### config.mk
export PLATFORM = asap7
export DESIGN_NAME = deserializer_fifo_flat
export DESIGN_NICKNAME = d
export VERILOG_FILES = /design/src/rtl/deserializer_fifo_pkg.sv /design/src/rtl/deserializer_fifo_if.sv /design/src/rtl/deserializer_fifo_word_fifo.sv /design/src/rtl/deserializer_fifo.sv /design/src/flat_wrapper.sv
export SDC_FILE = /design/constraint.sdc
export NUM_CORES = 1
export LEC_CHECK = 0
export BUFFER_PORTS_ARGS = -buffer_cell BUFx2_ASAP7_75t_R
export CORE_UTILIZATION = 45
export CORNER = TC
export CTS_CLUSTER_DIAMETER = 5
export CTS_CLUSTER_SIZE = 12
export DETAILED_ROUTE_END_ITERATION = 6
export GPL_ROUTABILITY_DRIVEN = 0
export HOLD_SLACK_MARGIN = 5.0
export MAX_ROUTING_LAYER = M5
export PLACE_DENSITY = 0.64
export SYNTH_ARGS = -nofsm -noshare
export SYNTH_HDL_FRONTEND = slang
export SYNTH_SLANG_ARGS = --single-unit
### constraint.sdc
# times in ps, capacitances in fF
create_clock -name clock_100KHz -period 320 [get_ports clock_100KHz]
set_input_delay 16 -clock clock_100KHz [delete_from_list [all_inputs] [get_ports clock_100KHz]]
set_output_delay 16 -clock clock_100KHz [all_outputs]
set_load 1 [all_outputs]
### src/rtl/deserializer_fifo_pkg.sv
// Shared types and constants for the serial-to-parallel receiver.
package deserializer_pkg;

  // Receiver states: IDLE has no bits held, SHIFT holds a partial word,
  // FULL means the output queue cannot take another word.
  typedef enum logic [1:0] {
    IDLE  = 2'd0,
    SHIFT = 2'd1,
    FULL  = 2'd2
  } des_state_t;

  // Bit-order selectors for the MSB_FIRST parameter.
  localparam bit LSB_FIRST_C = 1'b0;
  localparam bit MSB_FIRST_C = 1'b1;

endpackage

### src/rtl/deserializer_fifo_if.sv
// Serial link / word queue bundle between the receiver and its neighbours.
interface deserializer_fifo_if #(
  parameter int WIDTH = 8,
  parameter int DEPTH = 2
);

  logic                       data_in;
  logic                       write_in;
  logic                       clear;
  logic                       ack_in;
  logic                       status_out;
  logic                       data_ready;
  logic [WIDTH-1:0]           data_out;
  logic [$clog2(DEPTH+1)-1:0] word_count;
  logic                       overrun;

  // Link and consumer side: drives bits, acks and flush.
  modport master (
    output data_in, write_in, clear, ack_in,
    input  status_out, data_ready, data_out, word_count, overrun
  );

  // Receiver side.
  modport slave (
    input  data_in, write_in, clear, ack_in,
    output status_out, data_ready, data_out, word_count, overrun
  );

endinterface

### src/rtl/deserializer_fifo_word_fifo.sv
// Small circular word queue with synchronous flush; head reads as 0 when empty.
module word_fifo #(
  parameter int WIDTH = 8,
  parameter int DEPTH = 2
) (
  input  logic                       clk,
  input  logic                       rst_n,
  input  logic                       push,
  input  logic                       pop,
  input  logic                       clear,
  input  logic [WIDTH-1:0]           wdata,
  output logic [WIDTH-1:0]           head,
  output logic [$clog2(DEPTH+1)-1:0] count,
  output logic                       full,
  output logic                       empty
);

  localparam int PTR_W = (DEPTH > 1) ? $clog2(DEPTH) : 1;
  localparam int CNT_W = $clog2(DEPTH+1);

  logic [WIDTH-1:0] mem [DEPTH];
  logic [PTR_W-1:0] wr_ptr;
  logic [PTR_W-1:0] rd_ptr;

  // Storage needs no reset: the head is masked whenever the queue is empty.
  always_ff @(posedge clk) begin
    if (push) begin
      mem[wr_ptr] <= wdata;
    end
  end

  // Pointer and occupancy bookkeeping; flush wins over push and pop.
  always_ff @(posedge clk or negedge rst_n) begin
    if (!rst_n) begin
      wr_ptr <= '0;
      rd_ptr <= '0;
      count  <= '0;
    end else if (clear) begin
      wr_ptr <= '0;
      rd_ptr <= '0;
      count  <= '0;
    end else begin
      if (push) begin
        wr_ptr <= (DEPTH == 1) ? '0 : wr_ptr + PTR_W'(1);
      end
      if (pop) begin
        rd_ptr <= (DEPTH == 1) ? '0 : rd_ptr + PTR_W'(1);
      end
      if (push && !pop) begin
        count <= count + CNT_W'(1);
      end else if (pop && !push) begin
        count <= count - CNT_W'(1);
      end
    end
  end

  assign empty = (count == '0);
  assign full  = (count == CNT_W'(DEPTH));
  assign head  = empty ? '0 : mem[rd_ptr];

endmodule

### src/rtl/deserializer_fifo.sv
// Serial-to-parallel receiver: assembles WIDTH-bit words and queues them.
module deserializer_fifo
  import deserializer_pkg::*;
#(
  parameter int WIDTH     = 8,
  parameter int DEPTH     = 2,
  parameter int MSB_FIRST = 0
) (
  input  logic               clock_100KHz,
  input  logic               reset,
  deserializer_fifo_if.slave bus
);

  localparam int BIT_W = $clog2(WIDTH);
  localparam int CNT_W = $clog2(DEPTH+1);

  des_state_t       state;
  des_state_t       next_state;
  logic [BIT_W-1:0] bit_cnt;
  logic [WIDTH-1:0] shift_reg;
  logic [WIDTH-1:0] shift_next;
  logic             overrun_q;
  logic             status;
  logic             accept;
  logic             last_bit;
  logic             pop;
  logic [WIDTH-1:0] head;
  logic [CNT_W-1:0] count;
  logic             full;
  logic             empty;

  assign status   = (state != FULL);
  assign accept   = bus.write_in && status && !bus.clear;
  assign last_bit = accept && (bit_cnt == BIT_W'(WIDTH-1));
  assign pop      = bus.ack_in && !empty && !bus.clear;

  if (MSB_FIRST == int'(MSB_FIRST_C)) begin : g_msb_first
    assign shift_next = {shift_reg[WIDTH-2:0], bus.data_in};
  end else begin : g_lsb_first
    assign shift_next = {bus.data_in, shift_reg[WIDTH-1:1]};
  end

  // Receiver state register.
  always_ff @(posedge clock_100KHz or negedge reset) begin
    if (!reset) begin
      state <= IDLE;
    end else begin
      state <= next_state;
    end
  end

  // Next state: FULL is entered only when a push fills the queue with no pop alongside.
  always_comb begin
    next_state = state;
    case (state)
      IDLE: begin
        if (accept) next_state = SHIFT;
      end
      SHIFT: begin
        if (last_bit) begin
          next_state = ((count == CNT_W'(DEPTH-1)) && !pop) ? FULL : IDLE;
        end
      end
      FULL: begin
        if (pop || !full) next_state = IDLE;
      end
      default: next_state = IDLE;
    endcase
    if (bus.clear) next_state = IDLE;
  end

  // Shift register, bit counter and sticky overrun flag.
  always_ff @(posedge clock_100KHz or negedge reset) begin
    if (!reset) begin
      shift_reg <= '0;
      bit_cnt   <= '0;
      overrun_q <= 1'b0;
    end else if (bus.clear) begin
      shift_reg <= '0;
      bit_cnt   <= '0;
      overrun_q <= 1'b0;
    end else begin
      if (accept) begin
        shift_reg <= shift_next;
        bit_cnt   <= last_bit ? '0 : bit_cnt + BIT_W'(1);
      end
      if (bus.write_in && !status) begin
        overrun_q <= 1'b1;
      end
    end
  end

  word_fifo #(
    .WIDTH(WIDTH),
    .DEPTH(DEPTH)
  ) u_word_fifo (
    .clk   (clock_100KHz),
    .rst_n (reset),
    .push  (last_bit),
    .pop   (pop),
    .clear (bus.clear),
    .wdata (shift_next),
    .head  (head),
    .count (count),
    .full  (full),
    .empty (empty)
  );

  assign bus.status_out = status;
  assign bus.data_ready = !empty;
  assign bus.data_out   = head;
  assign bus.word_count = count;
  assign bus.overrun    = overrun_q;

endmodule

### src/flat_wrapper.sv
// flat-port wrapper written by rule: the top's interface ports become plain ports
module deserializer_fifo_flat import deserializer_pkg::*;
#(
  parameter int WIDTH     = 8,
  parameter int DEPTH     = 2,
  parameter int MSB_FIRST = 0
)
  (clock_100KHz, reset, bus_data_in, bus_write_in, bus_clear, bus_ack_in, bus_status_out, bus_data_ready, bus_data_out, bus_word_count, bus_overrun);
  deserializer_fifo_if #(.WIDTH(WIDTH), .DEPTH(DEPTH)) bus_i ();
  input  logic clock_100KHz;
  input  logic reset;
  input wire logic [$bits(bus_i.data_in)-1:0] bus_data_in;
  input wire logic [$bits(bus_i.write_in)-1:0] bus_write_in;
  input wire logic [$bits(bus_i.clear)-1:0] bus_clear;
  input wire logic [$bits(bus_i.ack_in)-1:0] bus_ack_in;
  output wire logic [$bits(bus_i.status_out)-1:0] bus_status_out;
  output wire logic [$bits(bus_i.data_ready)-1:0] bus_data_ready;
  output wire logic [$bits(bus_i.data_out)-1:0] bus_data_out;
  output wire logic [$bits(bus_i.word_count)-1:0] bus_word_count;
  output wire logic [$bits(bus_i.overrun)-1:0] bus_overrun;
  assign bus_i.data_in = bus_data_in;
  assign bus_i.write_in = bus_write_in;
  assign bus_i.clear = bus_clear;
  assign bus_i.ack_in = bus_ack_in;
  assign bus_status_out = bus_i.status_out;
  assign bus_data_ready = bus_i.data_ready;
  assign bus_data_out = bus_i.data_out;
  assign bus_word_count = bus_i.word_count;
  assign bus_overrun = bus_i.overrun;
  deserializer_fifo #(.WIDTH(WIDTH), .DEPTH(DEPTH), .MSB_FIRST(MSB_FIRST)) u_core (.clock_100KHz(clock_100KHz), .reset(reset), .bus(bus_i));
endmodule
Word level (Yosys, flattened, before mapping)
Memory sizes are Yosys's and may differ from the RTL's.
Cells that the tools add are included.
{ "totals": {"reg_bits": 18, "ram_bits": 16, "memories": 1} }
{ "op_classes": {"addsub": 5, "n_eq_ne": 9, "mux": 23, "n_reduce_logical": 24} }
{ "memory_table": {"columns": ["memory", "depth", "width", "read_ports", "rd_clocked_by_memory_dff", "wr", "line_no", "rtl"], "rows": [
  ["u_core.u_word_fifo.mem", 2, 8, 1, 0, 1, "deserializer_fifo_word_fifo.sv:21", "logic [WIDTH-1:0] mem [DEPTH];"]
]} }
{ "op_table": {"columns": ["operator", "count"], "rows": [
  ["two-way mux 8 bit", 3],
  ["two-way mux 2 bit", 8],
  ["logical AND 1 bit", 9],
  ["two-way mux 3 bit", 3],
  ["inequality test 3 x 2 -> 1 bit (second input constant)", 3],
  ["two-way mux 1 bit", 8],
  ["nonzero test 2 bit", 4],
  ["logical NOT 1 bit", 6],
  ["one-hot mux 2 bit (3 select lines)", 1],
  ["== test 2 x 1 -> 1 bit (second input constant)", 2],
  ["== test 2 bit (second input constant)", 2],
  ["logical NOT 2 bit", 2],
  ["adder 3 x 1 -> 3 bit (second input constant)", 1],
  ["== test 3 bit (second input constant)", 1],
  ["AND reduction 3 bit", 1],
  ["nonzero test 3 bit", 1],
  ["adder 1 bit (second input constant)", 2],
  ["adder 2 x 1 -> 2 bit (second input constant)", 1],
  ["inequality test 2 bit (second input constant)", 1],
  ["subtractor 2 x 1 -> 2 bit (second input constant)", 1],
  ["logical OR 1 bit", 1]
]} }

Longest topological paths before layout
{ "logic_depth": {"depth_word": 10, "mapped_depth": 7, "mapped_depth_nobuf": 4} }

Hierarchy
From an unflattened synthesis, not the netlist that was laid out.
{ "unflattened": {"cells_unflattened": 174, "hier_area_um2": 23.518} }
{ "by_module_without_submodules": {"columns": ["module", "instances", "cells_per_inst", "area_per_inst_um2"], "rows": [
  ["word_fifo", 1, 104, 13.778],
  ["deserializer_fifo", 1, 70, 9.739]
]} }

Least setup slack after synthesis
No wires, ideal clock.
{ "synth_timing": {"path_type": "flip-flop to flip-flop", "from": "register u_core.state[0]", "to": "register u_core.state[1]", "arrival_time_ps": 197.2, "t_required_ps": 300.3, "path_slack_ps": 103.1, "stages_incl_launch_ff": 6, "cell_sequence": "DFFASRHQNx1 > INVx1 > OA211x2 > BUFx6f > AO33x2 > AND3x2"} }
{ "synth_via": {"elab_chain_cells": 6} }
{ "synth_rtl": {"columns": ["item", "line_no", "rtl"], "rows": [
  ["from (decl)", "deserializer_fifo.sv:17", "des_state_t state;"],
  ["from (signal assigned)", "deserializer_fifo.sv:48", "state <= next_state;"],
  ["inequality test 2 bit", "deserializer_fifo.sv:32", "assign status = (state != FULL);"],
  ["logical AND 1 bit (2 in a row)", "deserializer_fifo.sv:33", "assign accept = bus.write_in && status && !bus.clear;"],
  ["logical AND 1 bit", "deserializer_fifo.sv:34", "assign last_bit = accept && (bit_cnt == BIT_W'(WIDTH-1));"],
  ["inequality test 3 x 2 -> 1 bit (no source line)", null, null],
  ["AND reduction 3 bit (no source line)", null, null]
]} }
Parallel ways exist; a longest one is shown, timed or not.
A chain may end at the register's enable or synchronous reset.

Worst setup path in the final report
{ "layout_timing": {"from": "register u_core.u_word_fifo.rd_ptr", "to": "output bus_data_out[4]"} }
{ "layout_via": {"elab_chain_cells": 2} }
{ "layout_rtl": {"columns": ["item", "line_no", "rtl"], "rows": [
  ["from (decl)", "deserializer_fifo_word_fifo.sv:23", "logic [PTR_W-1:0] rd_ptr;"],
  ["from (signal assigned)", "deserializer_fifo_word_fifo.sv:47", "rd_ptr <= (DEPTH == 1) ? '0 : rd_ptr + PTR_W'(1);"],
  ["memory read (2 x 8 bit)", null, null],
  ["two-way mux 8 bit", "deserializer_fifo_word_fifo.sv:59", "assign head = empty ? '0 : mem[rd_ptr];"],
  ["to (decl)", "flat_wrapper.sv:18", "output wire logic [$bits(bus_i.data_out)-1:0] bus_data_out;"]
]} }
Every way passes these cells.

==> impl_metrics.yaml <==
clock_tree:
  cts.sink_count: 33
  cts_resized: 0
  numCtsBuffers: 5
  root_buffer: "BUFx2"
  cts_hold_buf: 7
  cts_tree: "done"
  clkLatencyLatePin_ps: 50
  post-cts-setup-buffer-count: 0
  htreeDepth: 2
  clk_path_buf_depth: 2
  cts.clk_slew.worst_paths_ps: 31
pwr:
  leakagePower_uw: 0.0224
  swShare_pct: 28.4
  intPower_uw: 134
  pwr-share-seq_pct: 54.4
  power_density_mw_per_mm2: 6680
  p_clk_share_pct: 37.3
  p_sw_uw: 53.2
  power.total_uw: 187
  pwr-share-comb_pct: 8.3
  ir_worst_vdd_mv: 1.46
floorplanning:
  fp.dieH_um: 9.39
  io_pins: 19
  start_util_pct: 45.9
  dieArea_um2: 88.2
  placementRows: 27
  die_w_um: 9.39
  coreArea_um2: 53.5
timing:
  clock_skew_ps: 4.61
  setup_viol: 0
  rsz0062_at_grt: "no"
  timing.final.crit_period_ps: 277
  slew_viol_final: 0
  hold_ws_ps: 7.74
  setup-tns-final_ps: 0
  fmax_mhz: 3620
  max_slew_margin_pct: 51.3
  final.period_utilization_pct: 86.4
  hold_viol: 0
  worst_pin_slew_ps: 156
synth:
  ys_seq_area_share_pct: 45.2
  yosys-top-cells-count: "20 x AND4x1, 19 x INVx1, 17 x DFFASRHQNx1"
  ys_seq_elements: 33
  synthSimpleGateAreaFrac_pct: 21.9
  synth_compound_area_share_pct: 22.5
  synthArstFlopShare_pct: 51.5
  synth_most_common_cell: "AND4x1"
  synthXorXnorAreaFrac_pct: 0
  synthDistinctLibCells: 27
  yosysTopAreaCell: "DFFASRHQNx1"
  synthCells: 174
  synthAdderAreaFrac_pct: 0
  yosys-top-cells-area: "DFFASRHQNx1 26%, DFFHQNx1 19%, AND4x1 8.3%, AOI21x1 7.1%, OR3x1 5.3%"
  synth-main-ff-cell: "DFFASRHQNx1"
  syn_avg_cell_area_um2: 0.141
  syn_area_um2: 24.6
  yosys_warnings: 1
  synth_comb_area_leader: "compound AO/OA/AOI/OAI gates"
  yosysTopAreaCellShare_pct: 26.2
worst_setup_path:
  worst_setup_path_end_kind: "output pin"
  cp.required_ps: 304
  crit_type: "reg -> out"
  cp_cell_sequence: "NAND2x1 > OA211x2 > BUFx2"
  critPathLaunchType: "register"
  arrival_ps: 261
  r2r_cells: 4
  slowest_delay_ps: 126
  critPathMaxFanout: 18
  cp_slowest_cell: "DFFASRHQNx1"
route:
  first_pass_iters: 2
  wl_m3_um: 217
  drc: 0
  wl_m4_um: 20
  via_per_inst: 6.37
  m2Wirelength_um: 174
  wirelength_um: 424
  ant_nets: 0
  drt_iter0_drc: 31
  wl_per_cell_um: 1.61
  via_count: 1682
cells_and_area:
  postLayoutCoreUtil_pct: 52.3
  diodes: 0
  final_net_count: 215
  multi_input_area_um2: 10.9
  nFillCells: 305
  seq_area_um2: 11.1
  area_growth_pct: 13.9
  largest_register_ffs: 16
  drive_gt1_share_pct: 27.1
global_routing:
  overflow: 0
  grt_pass1_vias: 1605
  grt_use_total_pct: 8.17
  grt_pass1_wl_um: 718
  grt_max_degree: 30
worst_hold_path:
  whs_path_depth: 3
  hold_class: "in -> reg"
status:
  status: "finished clean"
place:
  dp.final_hpwl_um: 303
  port-buffer-count: 18
run:
  maxCapViolCount: 0
==> path summary, 6_finish.rpt <==
check / startpoint / to / slack, ps
setup / recovery: u_core.u_word_fifo.rd_ptr$_DFFE_PN0P_ / bus_data_out[4] / 43
hold / removal: bus_clear / u_core.shift_reg[7]$_DFFE_PN0P_ / 8
setup reg to reg: u_core.state[0]$_DFFE_PN0P_ / u_core.state[1]$_DFFE_PN0P_ / 59
hold reg to reg: u_core.u_word_fifo.mem[1][4]$_DFFE_PP_ / u_core.u_word_fifo.mem[1][4]$_DFFE_PP_ / 53
max in group asynchronous: reset / u_core.u_word_fifo.rd_ptr$_DFFE_PN0P_ / 280
min in group asynchronous: reset / u_core.state[0]$_DFFE_PN0P_ / 14
==> per-layer routing <==
metal	vias up	GRT usage, %	share of wire [%]
M4	16	2.14	4.7
M1	662	-	-
M3	54	12.9	51
M5	0	1.70	2.6
M7	-	-	0
M2	950	13.7	41
M6	0	-	0
==> power groups by stage <==
| stage | registers, µW | clock network, µW | logic [µW] |
|---|---|---|---|
| final | 102 | 69.8 | 15.5 |
| after CTS | 102 | 70.1 | 15.4 |
| after global placement | 106 | 0 | 13.7 |
| after floorplan | 104 | 0 | 14.7 |
| after global routing | 102 | 73.5 | 16.4 |
| after detailed placement | 106 | 0 | 14.0 |
==> per-stage QoR <==
stage / instances / area, µm² / worst slack, ps
2_1_floorplan: 190 / 25.3 / 103
3_3_place_gp: 249 / 26.8 / 68.4
3_5_place_dp: 249 / 26.8 / 62.0
4_1_cts: 264 / 28.0 / 42.1
5_1_grt: 264 / 28.0 / 30.6
6_report: 264 / 28.0 / 43.4
==> placed cells by master, fill, tap and decap left out <==
cell and count:
OAI21x1 9, NAND2x1 12, AND3x2 1, AO211x2 1
OR3x1 15, OR2x2 1, NOR3x1 1, BUFx4f 1
AND3x1 4, OA21x2 4, OA31x2 1, INVx1 19
AO33x2 1, OA211x2 9, BUFx4 1, AO21x1 6
DFFASRHQNx1 17, AND2x2 2, BUFx3 3, AOI21x1 15
AND4x1 20, BUFx2 31, OR4x1 1, DFFHQNx1 16
INVx5 1, AOI22x1 1, TIEHIx1 17
==> cell type report <==
cell class                 instances  share of cell area, %
sequential                        33                   39.7
multi-input combinational        104                   38.9
timing repair buffer              28                   7.44
tap                               54                   5.62
inverter                          20                   3.33
tie                               17                   2.65
clock buffer                       8                   2.34
==> critical path, delay by kind of cell (launching register included) <==
kind,cells,cell delay (ps)
DFF,1,126
AOI/OAI and AO/OA,1,42
buffers and inverters,1,21
and+or+nand+nor,1,17
==> cells by family (layout without fill, tap and decap cells) <==
logic type	after synthesis	after routing
AND/OR/NAND/NOR	57	57
buffers and inverters	36	56
other	1	17
AO/OA/AOI/OAI	47	47
flip-flops	33	33
No activity file was read; power rests on OpenSTA's default activity.
